### src/rtl/anita_event_header_gen.sv
// rtl/anita_event_header_gen.sv - trigger snapshot FIFO, repeated SURF digitize commands and event header RAM writer
module anita_event_header_gen #(
    parameter int NBUF       = 4,
    parameter int NWORDS     = 8,
    parameter int FIFO_DEPTH = 4,
    parameter int EPOCH_BITS = 12,
    parameter int CMD_REPEAT = 2,
    parameter int GAP_CYCLES = 2,
    parameter int ADDR_BITS  = 6,
    localparam int BUF_BITS  = (NBUF > 1) ? $clog2(NBUF) : 1,
    localparam int PTR_BITS  = $clog2(FIFO_DEPTH),
    localparam int CNT_BITS  = PTR_BITS + 1
) (
    input  logic                          clk_i,
    input  logic                          rst_i,
    input  logic                          trig_i,
    input  logic [BUF_BITS-1:0]           trig_buffer_i,
    input  logic [16*NWORDS-1:0]          trig_words_i,
    input  logic [EPOCH_BITS-1:0]         epoch_i,
    input  logic                          evid_reset_i,
    output logic                          cmd_start_o,
    output logic [BUF_BITS-1:0]           cmd_buffer_o,
    output logic [31:0]                   cmd_event_id_o,
    input  logic                          cmd_busy_i,
    input  logic                          cmd_done_i,
    output logic [BUF_BITS+ADDR_BITS-1:0] event_addr_o,
    output logic [15:0]                   event_dat_o,
    output logic                          event_wr_o,
    output logic                          event_done_o,
    output logic [31:0]                   next_id_o,
    output logic [CNT_BITS-1:0]           fifo_count_o,
    output logic                          overflow_o,
    output logic [15:0]                   dropped_o
);

    localparam int LOW_BITS  = 32 - EPOCH_BITS;
    localparam int WCNT_BITS = (NWORDS > 1) ? $clog2(NWORDS) : 1;

    typedef enum logic [3:0] {
        IDLE, CMD_WAIT, CMD_RUN, CMD_GAP, ST_ID_LO, ST_ID_HI, ST_COUNT, ST_WORDS, DONE
    } state_t;

    state_t state, state_next;

    logic [BUF_BITS-1:0]  fifo_buf   [FIFO_DEPTH];
    logic [16*NWORDS-1:0] fifo_words [FIFO_DEPTH];
    logic [PTR_BITS-1:0]  wr_ptr, rd_ptr;
    logic [CNT_BITS-1:0]  count;
    logic                 full, push, pop;
    logic [BUF_BITS-1:0]  head_buf;
    logic [16*NWORDS-1:0] head_words;

    logic [2:0]           rep, rep_next;
    logic                 last_rep;
    logic [3:0]           gap;
    logic                 gap_end;
    logic [WCNT_BITS-1:0] widx;
    logic                 words_end;
    logic [15:0]          ev_count;
    logic [EPOCH_BITS-1:0] id_epoch;
    logic [LOW_BITS-1:0]  id_low;
    logic                 id_loaded;
    logic [31:0]          next_id;
    logic [BUF_BITS-1:0]  cmd_buffer;
    logic [31:0]          cmd_id;
    logic                 overflow;
    logic [15:0]          dropped;

    assign full       = (count == CNT_BITS'(FIFO_DEPTH));
    assign push       = trig_i && !full;
    assign pop        = (state == DONE);
    assign head_buf   = fifo_buf[rd_ptr];
    assign head_words = fifo_words[rd_ptr];

    always_ff @(posedge clk_i) begin
        if (push) begin
            fifo_buf[wr_ptr]   <= trig_buffer_i;
            fifo_words[wr_ptr] <= trig_words_i;
        end
    end

    // A trigger arriving while full is dropped even if the head pops that cycle.
    always_ff @(posedge clk_i or posedge rst_i) begin
        if (rst_i) begin
            wr_ptr   <= '0;
            rd_ptr   <= '0;
            count    <= '0;
            overflow <= 1'b0;
            dropped  <= '0;
        end else begin
            if (push) wr_ptr <= wr_ptr + PTR_BITS'(1);
            if (pop)  rd_ptr <= rd_ptr + PTR_BITS'(1);
            if (push && !pop)      count <= count + CNT_BITS'(1);
            else if (!push && pop) count <= count - CNT_BITS'(1);
            if (trig_i && full) begin
                overflow <= 1'b1;
                if (dropped != 16'hFFFF) dropped <= dropped + 16'd1;
            end
        end
    end

    assign rep_next  = rep + 3'd1;
    assign last_rep  = (rep_next >= 3'(CMD_REPEAT));
    assign gap_end   = (gap == 4'(GAP_CYCLES - 1));
    assign words_end = (widx == WCNT_BITS'(NWORDS - 1));

    always_ff @(posedge clk_i or posedge rst_i) begin
        if (rst_i) state <= IDLE;
        else       state <= state_next;
    end

    always_comb begin
        state_next = state;
        case (state)
            IDLE:     if (count != '0) state_next = CMD_WAIT;
            CMD_WAIT: if (!cmd_busy_i) state_next = CMD_RUN;
            CMD_RUN:  if (cmd_done_i) begin
                          if (last_rep)             state_next = ST_ID_LO;
                          else if (GAP_CYCLES == 0) state_next = CMD_WAIT;
                          else                      state_next = CMD_GAP;
                      end
            CMD_GAP:  if (gap_end) state_next = CMD_WAIT;
            ST_ID_LO: state_next = ST_ID_HI;
            ST_ID_HI: state_next = ST_COUNT;
            ST_COUNT: state_next = ST_WORDS;
            ST_WORDS: if (words_end) state_next = DONE;
            DONE:     state_next = IDLE;
            default:  state_next = IDLE;
        endcase
    end

    // Until the first ID update the epoch field follows epoch_i live, so reset reads as {epoch_i, 0}.
    assign next_id = {id_loaded ? id_epoch : epoch_i, id_low};

    always_ff @(posedge clk_i or posedge rst_i) begin
        if (rst_i) begin
            rep        <= '0;
            gap        <= '0;
            widx       <= '0;
            ev_count   <= '0;
            id_epoch   <= '0;
            id_low     <= '0;
            id_loaded  <= 1'b0;
            cmd_buffer <= '0;
            cmd_id     <= '0;
        end else begin
            if (state == IDLE && count != '0) begin
                ev_count   <= ev_count + 16'd1;
                rep        <= '0;
                cmd_buffer <= head_buf;
                cmd_id     <= next_id;
            end
            if (state == CMD_RUN && cmd_done_i) rep <= rep_next;
            gap  <= (state == CMD_GAP)  ? gap + 4'd1 : 4'd0;
            widx <= (state == ST_WORDS) ? widx + WCNT_BITS'(1) : '0;
            if (evid_reset_i) begin
                id_epoch  <= epoch_i;
                id_low    <= '0;
                id_loaded <= 1'b1;
            end else if (state == DONE) begin
                id_epoch  <= epoch_i;
                id_low    <= id_low + LOW_BITS'(1);
                id_loaded <= 1'b1;
            end
        end
    end

    always_comb begin
        cmd_start_o  = 1'b0;
        event_wr_o   = 1'b0;
        event_addr_o = '0;
        event_dat_o  = '0;
        event_done_o = 1'b0;
        case (state)
            CMD_WAIT: cmd_start_o = !cmd_busy_i;
            ST_ID_LO: begin
                event_wr_o   = 1'b1;
                event_addr_o = {head_buf, ADDR_BITS'(NWORDS)};
                event_dat_o  = cmd_id[15:0];
            end
            ST_ID_HI: begin
                event_wr_o   = 1'b1;
                event_addr_o = {head_buf, ADDR_BITS'(NWORDS + 1)};
                event_dat_o  = cmd_id[31:16];
            end
            ST_COUNT: begin
                event_wr_o   = 1'b1;
                event_addr_o = {head_buf, ADDR_BITS'(NWORDS + 2)};
                event_dat_o  = ev_count;
            end
            ST_WORDS: begin
                event_wr_o   = 1'b1;
                event_addr_o = {head_buf, ADDR_BITS'(widx)};
                event_dat_o  = head_words[16*widx +: 16];
            end
            DONE:     event_done_o = 1'b1;
            default:  ;
        endcase
    end

    assign cmd_buffer_o   = cmd_buffer;
    assign cmd_event_id_o = cmd_id;
    assign next_id_o      = next_id;
    assign fifo_count_o   = count;
    assign overflow_o     = overflow;
    assign dropped_o      = dropped;

endmodule

### config.mk
export PLATFORM = asap7
export DESIGN_NAME = anita_event_header_gen
export DESIGN_NICKNAME = d
export VERILOG_FILES = /design/src/rtl/anita_event_header_gen.sv
export SDC_FILE = /design/constraint.sdc
export NUM_CORES = 1
export LEC_CHECK = 0
export ABC_AREA = 1
export BUFFER_PORTS_ARGS = -buffer_cell BUFx2_ASAP7_75t_R
export CORE_ASPECT_RATIO = 0.8
export CORE_MARGIN = 1.5
export CORE_UTILIZATION = 36
export CORNER = TC
export DETAILED_ROUTE_END_ITERATION = 6
export GPL_ROUTABILITY_DRIVEN = 1
export SYNTH_ARGS = -nofsm -noshare
export SYNTH_HDL_FRONTEND = slang
export SYNTH_SLANG_ARGS = --single-unit
export TNS_END_PERCENT = 100
### constraint.sdc
# times in ps, capacitances in fF
create_clock -name clk_i -period 410 [get_ports clk_i]
set_input_delay 20.5 -clock clk_i [delete_from_list [all_inputs] [get_ports clk_i]]
set_output_delay 20.5 -clock clk_i [all_outputs]
set_load 5 [all_outputs]
==> results of run 1 <==
## cells in the final DEF, fill, tap and decap left out, drive strengths merged
master / n
CKINVDC: 2
OR3: 4
OA211: 1
OAI21: 231
NAND3: 26
OA21: 9
AND3: 34
BUF: 1194
DFFHQN: 520
DFFASRHQN: 121
NOR3: 4
AOI211: 33
NAND2: 185
AND2: 54
OR2: 3
INV: 202
AO21: 700
XOR2: 34
OAI22: 1
OR4: 5
AND4: 3
AO22: 2
NOR2: 818
AOI221: 1
TIELO: 2
TIEHI: 121
XNOR2: 1
AOI21: 250
## worst reg2reg max path, stage by stage (launching register included)
cell                     delay, ps
DFFASRHQNx1_ASAP7_75t_R         72
NAND2x2_ASAP7_75t_R             27
OA21x2_ASAP7_75t_R              39
INVx2_ASAP7_75t_R               20
OR2x2_ASAP7_75t_R               36
NOR2x2_ASAP7_75t_R              28
BUFx10_ASAP7_75t_R              40
NOR2x1_ASAP7_75t_R              68
AO21x1_ASAP7_75t_R              26
BUFx2_ASAP7_75t_R               20
## final cells by class
| class | count | area [um2] | share of cell area |
|---|---|---|---|
| repair buffers | 1134 | 96.5 | 0.170 |
| clock inverters | 8 | 1.28 | 0.00227 |
| multi-input cells | 2399 | 233 | 0.411 |
| inverters | 196 | 8.89 | 0.0157 |
| well taps | 293 | 8.54 | 0.0151 |
| flip-flops and latches | 641 | 198 | 0.349 |
| clock buffers | 60 | 15.3 | 0.0270 |
| tie cells | 123 | 5.38 | 0.00950 |
## routing by layer
| layer | vias to the layer above | global-route usage | wire length (um) |
|---|---|---|---|
| M1 | 13400 | - | - |
| M2 | 19100 | 0.237 | 5160 |
| M3 | 1618 | 0.187 | 5810 |
| M4 | 300 | 0.0159 | 897 |
| M5 | 0 | 0.0205 | 388 |
| M6 | 0 | 0 | 0 |
| M7 | - | 0 | 0 |
## timing repair
action,in CTS,in global routing
setup buffers,22,10
hold buffers,726,0
cloned,10,11
endpoints found under the hold margin,630,0
setup endpoints to repair,18,19
pin swaps,25,68
## stage by stage
step                hold slack [ps]  worst slack, ps   util
global route                   2.67            -50.1  0.449
detailed placement             47.0             39.4  0.384
finish                         9.59            -32.9  0.449
floorplan                      28.4             64.8      -
CTS                           0.199            -40.5  0.446
global placement               46.5             44.2  0.384
## cells by family after synthesis
logic type	Yosys count	synth area share
AOI/OAI and AO/OA	1228	0.272
and+or+nand+nor	1136	0.222
DFF	641	0.430
buffers and inverters	438	0.0643
xor gates and xnor gates	35	0.0122
other	2	0.000190
## path summary, 6_finish.rpt
kind / from / endpoint / cells after the start
max in group asynchronous: rst_i / dropped_o[3] / 7
setup / recovery: rd_ptr[0] / event_dat_o[4] / 11
hold / removal: cmd_busy_i / state[1] / 7
min in group asynchronous: rst_i / id_low[6] / 7
setup reg to reg: fifo_count_o[0] / fifo_words[3][15] / 9
hold reg to reg: dropped_o[15] / dropped_o[15] / 1
## flip-flops by register name, summed over array words and instances, names as in the netlist
name	count
fifo_count_o	3
fifo_words	512
rd_ptr	2
cmd_buffer_o	2
wr_ptr	2
id_low	20
ev_count	16
overflow_o	1
widx	3
rep	3
cmd_event_id_o	32
state	4
gap	4
fifo_buf	8
id_epoch	12
dropped_o	16
id_loaded	1
## where the power goes
group / internal, W / switching [W] / leakage, nW / total [W]
sequential: 0.00329 / 0.000672 / 138 / 0.00396
clock: 0.000789 / 0.000690 / 24.7 / 0.00148
combinational: 0.00211 / 0.00214 / 319 / 0.00425
==> impl_metrics.tcl, run 1 <==
set metrics [dict create \
    number_of_global_route_vias_before_repair 30700 \
    failing_checks "setup timing" \
    worst_pin_slew_ps 230 \
    syn-mean-instance-area_um2 0.132 \
    synth_cell_types 36 \
    power_density_nw_per_um2 17100 \
    postRouteWirelength_um 12300 \
    timing_max_transition_violations_final 0 \
    status "finished with violations" \
    io_buffers 258 \
    critical_path.max_fanout 8 \
    r2r_slack_ps 26 \
    critical-path-top-delay-family "buffers and inverters" \
    critical_path.slowest_cell "DFFASRHQNx1_ASAP7_75t_R" \
    post_detailed_placement_half_perimeter_wirelength_um 8330 \
    synth_most_common_cell "NOR2x1_ASAP7_75t_R" \
    clk_pin_slew_worst_paths_ps 17 \
    ant_cells 0 \
    cts_max_level 2 \
    grt_start_max_net_pins 91 \
    rd_place_congestion 0.588 \
    grt_overflow 0 \
    finalWorstSetupSlack_ps -32.9 \
    fin_area_um2 566 \
    clock-skew-final_ps 9.80 \
    tritoncts.num_buffers 38 \
    synth-async-reset-ratio 0.189 \
    cts_buffer_depth 3 \
    global_route_total_usage_across_every_layer 0.0945 \
    starting_density 0.364 \
    num_io_pins 261 \
    worstHoldPathType "primary input to flip-flop" \
    first_pass_iters 4 \
    yosys_register_bits 641 \
    synth_sequential_area_ratio 0.430 \
    maxClockFrequency_mhz 2260 \
    ir_drop_v 0.00584 \
    wire_per_inst_um 2.52 \
    fin_tns_setup_ps -414 \
    design.final.nets 4681 \
    post-route-min-period_ps 443 \
    finalNonFillerCells 4854 \
    design.core.area_um2 1260 \
    ys.flop_type "DFFHQNx1_ASAP7_75t_R" \
    ys.warnings.count 1 \
    clockRootBuffer "BUFx8_ASAP7_75t_R" \
    vias_per_cell 7.08 \
    grt_setup_unrepaired "true" \
    number_of_core_rows 117 \
    setup.worst_path.end_class "output pin" \
    clock_sinks 641 \
    grt_first_pass_wirelength_um 18000 \
    dr.first_iter.drc_count 641 \
    route.vias.total 34400 \
    share_of_final_layout_standard_cells_stronger_than_drive_strength_1 0.291 \
    cts_tree "built" \
    drt.antenna.violating_nets 0 \
    max-slew-margin-rel 0.281 \
    postSynthCellCount 3480 \
    path_buf_inv 5 \
    die_height_um 35.0 \
    main_area_contributors_after_synthesis "DFFHQNx1_ASAP7_75t_R, NOR2x1_ASAP7_75t_R, AO21x1_ASAP7_75t_R" \
    cap_viol_max_count 0 \
    ys_top_cells_by_count "NOR2x1_ASAP7_75t_R, AO21x1_ASAP7_75t_R, DFFHQNx1_ASAP7_75t_R, AOI21x1_ASAP7_75t_R, OAI21x1_ASAP7_75t_R" \
    number_of_remaining_drc_errors 0 \
    startpoint_type "flip-flop" \
    area.growth.synth_to_final_pct 23.3 \
    cp_data_required_time_ps 390 \
    detailed_place.area_um2 484 \
    clkLatencyLatePin_ps 101 \
    synth_largest_area_cell "DFFHQNx1_ASAP7_75t_R" \
    cp_slowest_stage_delay_ps 61 \
    totalPowerFinal_w 0.00969 \
    die_width_um 42.9 \
    final_min_period_over_clock_period 1.08 \
    netlist.area_leader.share 0.330 \
    setup.worst_path.class "flip-flop to output pin" \
    hold_viol_final 0 \
    cpMostUsedCell "BUFx12f_ASAP7_75t_R" \
    timing.final.setup_violations 17 \
    critPathArrivalTime_ps 422 \
    crit_path_cell_trace "BUFx6f > BUFx12f > BUFx12f > BUFx12f > AO21x1 > AOI21x1 > OAI21x1 > NAND2x1 > OAI21x1 > NAND2x1 > BUFx3" \
    power_leakage_nw 482 \
    fillerInstances 6468 \
    numPlacedInstances 4008 \
    die_area_um2 1500 \
    synth_area_um2 459 \
]
Note: power is estimated with default switching activity, not from simulation.
==> run 2: changes to the inputs <==
--- a/config.mk
+++ b/config.mk
@@ -5,7 +5,7 @@
 export SDC_FILE = /design/constraint.sdc
 export NUM_CORES = 1
 export LEC_CHECK = 0
-export ABC_AREA = 1
+export ABC_AREA = 0
 export BUFFER_PORTS_ARGS = -buffer_cell BUFx2_ASAP7_75t_R
 export CORE_ASPECT_RATIO = 0.8
 export CORE_MARGIN = 1.5
==> run 2 against run 1 <==
Die area is 4.1% lower. The run still ends with setup timing unresolved. Sequential power barely moved. Utilization is 0.40 points lower. Maximum frequency fell by 2.2%. Final area shrank 4.8%. Sequential share of layout area rose by 1.8 points. Non-clock buffer count fell by 44. Count of clock-buffer cells in the layout is 1 lower. Synthesized cell count is 2.8% lower. Global-route usage increased by 0.91 points. Critical path depth fell by 2. Highest routed layer is now M6.
==> impl_metrics.tcl, run 2 <==
set metrics [dict create \
    die_height_um 34.2 \
    clkLatencyLatePin_ps 100 \
    ys.flop_type "DFFHQNx1_ASAP7_75t_R" \
    grt_start_max_net_pins 107 \
    largest_register_ff_count 512 \
    fillerInstances 6090 \
    synth_cell_types 37 \
    ir_drop_v 0.00899 \
    crit_path_cell_trace "BUFx6f > BUFx12f > BUFx16f > NAND2x2 > OA211x2 > OA33x2 > AO32x1 > OR2x2 > BUFx6f" \
    m2_track_demand_over_resource_in_global_routing 0.262 \
    drt.antenna.violating_nets 0 \
    preCtsSetupSlack_ps 38.1 \
    m3_usage 0.195 \
    power_leakage_nw 460 \
    timing_max_transition_violations_final 0 \
    design.core.area_um2 1210 \
    first_pass_iters 5 \
    number_of_global_route_vias_before_repair 30400 \
    synth_largest_area_cell "DFFHQNx1_ASAP7_75t_R" \
    failing_checks "setup timing" \
    clock-skew-final_ps 9.91 \
    tritoncts.num_buffers 37 \
    num_io_pins 261 \
    cp_slowest_stage_delay_ps 59 \
    number_of_remaining_drc_errors 0 \
    comb_power_share 0.480 \
    area.growth.synth_to_final_pct 22.9 \
    status "finished with violations" \
    post-route-min-period_ps 453 \
    multiInputGateArea_um2 202 \
    dr.first_iter.drc_count 999 \
    synth-async-reset-ratio 0.189 \
    synth_area_um2 439 \
    ys.warnings.count 1 \
    clock_sinks 641 \
    power.internal_w 0.00670 \
    worst_pin_slew_ps 306 \
    power_density_nw_per_um2 19400 \
    hold_viol_final 0 \
    layout.cells.most_common "BUFx2_ASAP7_75t_R" \
    critical_path.slowest_cell "DFFASRHQNx1_ASAP7_75t_R" \
    postSynthCellCount 3381 \
    grt_first_pass_wirelength_um 18700 \
    cap_viol_max_count 0 \
    rd_place_congestion 0.596 \
    critical_path.max_fanout 8 \
    max-slew-margin-rel 0.0429 \
    worstHoldPathType "primary input to flip-flop" \
    switching_share 0.360 \
    route.vias.total 35400 \
    global_route_total_usage_across_every_layer 0.104 \
    vias_per_cell 7.59 \
    setup.worst_path.end_class "output pin" \
    cp_data_required_time_ps 390 \
    registers.top_by_ff_count "fifo_words" \
    post_detailed_placement_half_perimeter_wirelength_um 8490 \
    gr-usage-m4 0.0295 \
    grt-busiest-layer "M2" \
    synth_most_common_cell "AO21x1_ASAP7_75t_R" \
    cts_buffer_depth 3 \
    cpMostUsedCell "BUFx6f_ASAP7_75t_R" \
    final_min_period_over_clock_period 1.10 \
    main_area_contributors_after_synthesis "DFFHQNx1_ASAP7_75t_R, AO21x1_ASAP7_75t_R, DFFASRHQNx1_ASAP7_75t_R" \
    setup.worst_path.class "flip-flop to output pin" \
    area.sequential_um2 198 \
    finalWorstSetupSlack_ps -42.9 \
    final_cell_mix "BUFx2_ASAP7_75t_R, AO21x1_ASAP7_75t_R, DFFHQNx1_ASAP7_75t_R" \
    p_switching_w 0.00377 \
    yosys_register_bits 641 \
    synth_sequential_area_ratio 0.450 \
    grt_overflow 0 \
    die_area_um2 1440 \
    cts_max_level 2 \
    startpoint_type "flip-flop" \
    syn-mean-instance-area_um2 0.130 \
    clk_pin_slew_worst_paths_ps 17 \
    maxClockFrequency_mhz 2210 \
    ant_cells 0 \
    critPathArrivalTime_ps 432 \
    portion_of_total_power_attributed_to_the_clock_network 0.143 \
    share_seq_of_total_power 0.377 \
    wire_per_inst_um 2.79 \
    share_of_final_layout_standard_cells_stronger_than_drive_strength_1 0.385 \
    clockRootBuffer "BUFx8_ASAP7_75t_R" \
    design.final.nets 4499 \
    netlist.area_leader.share 0.346 \
    postRouteWirelength_um 13000 \
    number_of_core_rows 115 \
    grt_setup_unrepaired "true" \
    io_buffers 258 \
    timing.final.setup_violations 16 \
    cts_tree "built" \
    fin_hold_ws_ps 8.76 \
    starting_density 0.363 \
    ys_top_cells_by_count "AO21x1_ASAP7_75t_R, DFFHQNx1_ASAP7_75t_R, NOR2x1_ASAP7_75t_R, INVx1_ASAP7_75t_R, NAND2x1_ASAP7_75t_R" \
    die_width_um 42.0 \
]
==> run 2: path summary, 6_finish.rpt <==
kind                                   start                  to  slack (ps)  cells after the start
min in group asynchronous              rst_i  cmd_event_id_o[16]          20                      7
setup reg to reg             fifo_count_o[1]   fifo_words[2][65]           4                      7
hold reg to reg                   overflow_o          overflow_o          56                      1
hold / removal             trig_words_i[126]  fifo_words[2][126]           9                      5
setup / recovery                   rd_ptr[1]     event_dat_o[11]         -43                      9
max in group asynchronous              rst_i              gap[1]         308                      7
==> run 2: layer usage <==
layer / routed length, um / up-vias
M1: - / 13200
M2: 5280 / 19500
M3: 5930 / 2380
M4: 1430 / 344
M5: 410 / 3
M6: 2 / 0
M7: 0 / -
==> run 2: cell type report <==
cell class	instances	area share
Sequential cell	641	0.366
Inverter	382	0.0313
Clock buffer	59	0.0289
Timing Repair inverter	1	0.000108
Tie cell	123	0.00998
Timing Repair Buffer	1090	0.171
Tap cell	288	0.0156
Multi-Input combinational cell	2075	0.376
Clock inverter	9	0.00151
==> run 2: cell families (layout without fill, tap and decap cells) <==
logic type                Yosys count  count (layout)  synth area share
xor gates and xnor gates           45              45            0.0164
and+or+nand+nor                  1012            1012             0.208
other                               2             123          0.000199
AOI/OAI and AO/OA                1018            1018             0.236
buffers and inverters             663            1541            0.0893
DFF                               641             641             0.450
==> run 2: what timing repair did <==
action | in CTS | in global routing
setup endpoints to repair | 17 | 64
pin swaps | 16 | 18
cloned | 19 | 7
gates resized for setup | 98 | 22
endpoints found under the hold margin | 616 | 1
hold buffers | 705 | 1
setup buffers | 8 | 6
==> run 2: stage by stage <==
| stage | instance area [um2] | utilization | TNS, ps | power, W | instances |
|---|---|---|---|---|---|
| after global routing | 539 | 0.445 | -788 | 0.0108 | 4668 |
| after floorplan | 444 | - | 0 | 0.00770 | 3502 |
| after detailed placement | 461 | 0.380 | 0 | 0.00841 | 3854 |
| after CTS | 536 | 0.443 | -648 | 0.0104 | 4654 |
| after global placement | 461 | 0.380 | 0 | 0.00840 | 3854 |
| final | 539 | 0.445 | -600 | 0.0105 | 4668 |
==> run 2: critical path: cells and delay by family, from the launching register on <==
kind                   cells  cell delay (ps)
AOI/OAI and AO/OA          3              120
DFF                        1               59
buffers and inverters      4              103
and+or+nand+nor            2               38
==> run 2: power by group through the flow <==
stage,Clock [W],Combinational (W),Sequential [W]
final,0.00149,0.00503,0.00395
after global routing,0.00155,0.00523,0.00399
after CTS,0.00150,0.00492,0.00395
after detailed placement,0,0.00441,0.00400
after global placement,0,0.00439,0.00401
after floorplan,0,0.00378,0.00392
==> run 3: changes to the inputs <==
--- a/config.mk
+++ b/config.mk
@@ -5,13 +5,12 @@
 export SDC_FILE = /design/constraint.sdc
 export NUM_CORES = 1
 export LEC_CHECK = 0
-export ABC_AREA = 0
-export BUFFER_PORTS_ARGS = -buffer_cell BUFx2_ASAP7_75t_R
-export CORE_ASPECT_RATIO = 0.8
+export CORE_ASPECT_RATIO = 1.5
 export CORE_MARGIN = 1.5
 export CORE_UTILIZATION = 36
 export CORNER = TC
 export DETAILED_ROUTE_END_ITERATION = 6
+export DONT_BUFFER_PORTS = 1
 export GPL_ROUTABILITY_DRIVEN = 1
 export SYNTH_ARGS = -nofsm -noshare
 export SYNTH_HDL_FRONTEND = slang
==> run 3 against run 2 <==
The flow still finishes with violations (setup timing). Critical path type unchanged. Maximum frequency is 2.2% higher. Via count is 1.9% lower. Utilization is 0.50 points lower.
==> impl_metrics.tcl, run 3 (synthesized netlist as in run 2, its figures left out) <==
set metrics [dict create \
    setup.worst_path.class "flip-flop to output pin" \
    worstHoldStart "trig_words_i[0]" \
    grt_first_pass_wirelength_um 18200 \
    post-route-util 0.440 \
    first_pass_iters 4 \
    ant_cells 0 \
    share_seq_of_total_power 0.384 \
    maxClockFrequency_mhz 2260 \
    clockRootBuffer "BUFx8_ASAP7_75t_R" \
    status "finished with violations" \
    number_of_global_route_vias_before_repair 30400 \
    final_min_period_over_clock_period 1.08 \
    postRouteWirelength_um 12700 \
    power_leakage_nw 438 \
    p_switching_w 0.00370 \
    design.final.nets 4411 \
    crit_path_cell_trace "BUFx6f > BUFx12f > BUFx16f > NAND2x2 > OA211x2 > OA33x2 > AO32x1 > OR2x2" \
    clk_pin_slew_worst_paths_ps 18 \
    wire_per_inst_um 2.70 \
    starting_density 0.364 \
    cp_slowest_stage_delay_ps 64 \
    switching_share 0.361 \
    io_buffers 0 \
    grt_start_max_net_pins 133 \
    clock-skew-final_ps 11.2 \
    largest_register_ff_count 512 \
    holdPathEnd "fifo_words[1][0]" \
    comb_power_share 0.478 \
    path_buf_inv 3 \
    number_of_core_rows 157 \
    dr.first_iter.drc_count 854 \
    hold_viol_final 0 \
    max-slew-margin-rel 0.282 \
    registers.top_by_ff_count "fifo_words" \
    rd_place_congestion 0.581 \
    area.growth.synth_to_final_pct 21.0 \
    ir_drop_v 0.0122 \
    tritoncts.num_buffers 35 \
    cp_data_required_time_ps 390 \
    worst_pin_slew_ps 230 \
    critical_path.slowest_cell "DFFASRHQNx1_ASAP7_75t_R" \
    layout.cells.most_common "BUFx2_ASAP7_75t_R" \
    number_of_remaining_drc_errors 0 \
    power_density_nw_per_um2 19300 \
    cts_tree "built" \
    finalNonFillerCells 4683 \
    preCtsSetupSlack_ps 52.4 \
    worst_reg2reg_endpoint "fifo_words[0][117]" \
    totalPowerFinal_w 0.0102 \
    clkLatencyLatePin_ps 100 \
    global_route_total_usage_across_every_layer 0.100 \
    cts_max_level 2 \
    power.internal_w 0.00655 \
    post_detailed_placement_half_perimeter_wirelength_um 8070 \
    numPlacedInstances 3686 \
    cap_viol_max_count 0 \
    critPathArrivalTime_ps 422 \
    post-route-min-period_ps 443 \
    share_of_final_layout_standard_cells_stronger_than_drive_strength_1 0.371 \
    failing_checks "setup timing" \
    final_cell_mix "BUFx2_ASAP7_75t_R, AO21x1_ASAP7_75t_R, DFFHQNx1_ASAP7_75t_R" \
    regToRegStartpoint "fifo_count_o[0]" \
    grt_overflow 0 \
    timing_max_transition_violations_final 0 \
    clock_sinks 641 \
    reg2regPathDepth 8 \
    die_height_um 45.8 \
    vias_per_cell 7.42 \
    r2r_slack_ps 18 \
    die_width_um 31.5 \
    finalWorstSetupSlack_ps -33.0 \
    num_io_pins 261 \
    grt_setup_unrepaired "true" \
    critical-path-top-delay-family "compound AO/OA/AOI/OAI gates" \
    hold_path_depth 5 \
    cts_buffer_depth 3 \
    drt.antenna.violating_nets 0 \
    worstHoldPathType "primary input to flip-flop" \
    startpoint_type "flip-flop" \
    route.vias.total 34800 \
    critical_path.max_fanout 6 \
    timing.final.setup_violations 16 \
    setup.worst_path.end_class "output pin" \
    die_area_um2 1440 \
    portion_of_total_power_attributed_to_the_clock_network 0.137 \
    design.core.area_um2 1210 \
]
==> run 3: what timing repair did <==
action                     4_1_cts  5_1_grt
resized for setup               68        9
setup buffers                    8        0
hold endpoints to repair       694      156
pin swaps                       17       12
setup endpoints to repair       16       17
gates cloned                    17        3
hold buffers                   757      148
==> run 3: how the worst max path moves through the flow <==
stage,from,to,slack (ps),cells after the start
global placement,fifo_count_o[0],fifo_words[0][23],55,6
CTS,rd_ptr[1],event_dat_o[7],-31,8
floorplan,rst_i,cmd_buffer_o[0],65,1
detailed placement,fifo_count_o[0],fifo_words[0][23],52,6
finish,rd_ptr[1],event_dat_o[1],-33,8
global route,rd_ptr[1],event_dat_o[7],-43,8
==> run 3: worst min-delay path, stage by stage <==
cell	delay (ps)
BUFx2_ASAP7_75t_R	15
BUFx2_ASAP7_75t_R	17
BUFx2_ASAP7_75t_R	18
BUFx2_ASAP7_75t_R	22
AO21x1_ASAP7_75t_R	22
==> run 3: through the flow <==
stage / setup TNS, ps / hold WS (ps) / area [um2]
final: -424 / 5.00 / 531
after global routing: -635 / 0.0267 / 531
after CTS: -447 / -77.5 / 519
after detailed placement: 0 / 15.7 / 442
after global placement: 0 / 15.5 / 442
after floorplan: 0 / 15.1 / 444
==> run 3: power by group through the flow <==
stage               logic, W  clock network (W)  registers (W)
floorplan            0.00378                  0        0.00392
global placement     0.00417                  0        0.00401
detailed placement   0.00419                  0        0.00401
CTS                  0.00476            0.00141        0.00394
global route         0.00511            0.00146        0.00398
finish               0.00490            0.00141        0.00394
==> run 3: area by class of cell <==
class / count / area [um2]
Fill cell: 6135 / 675
Tap cell: 393 / 11.5
Inverter: 382 / 16.8
Timing Repair Buffer: 1004 / 82.0
Clock buffer: 56 / 14.1
Multi-Input combinational cell: 2075 / 203
Tie cell: 123 / 5.38
Sequential cell: 641 / 198
Clock inverter: 8 / 1.30
Timing Repair inverter: 1 / 0.0437
==> run 3: metal layers <==
metal  wire, um  vias up  part of all wire  track usage
M1            -    13100                 -            -
M2         4470    19200              0.35        0.215
M3         6310     2336              0.50        0.212
M4         1560      189              0.12       0.0415
M5          316        0             0.025       0.0184
M6            0        0                 0            0
M7            0        -                 0            0
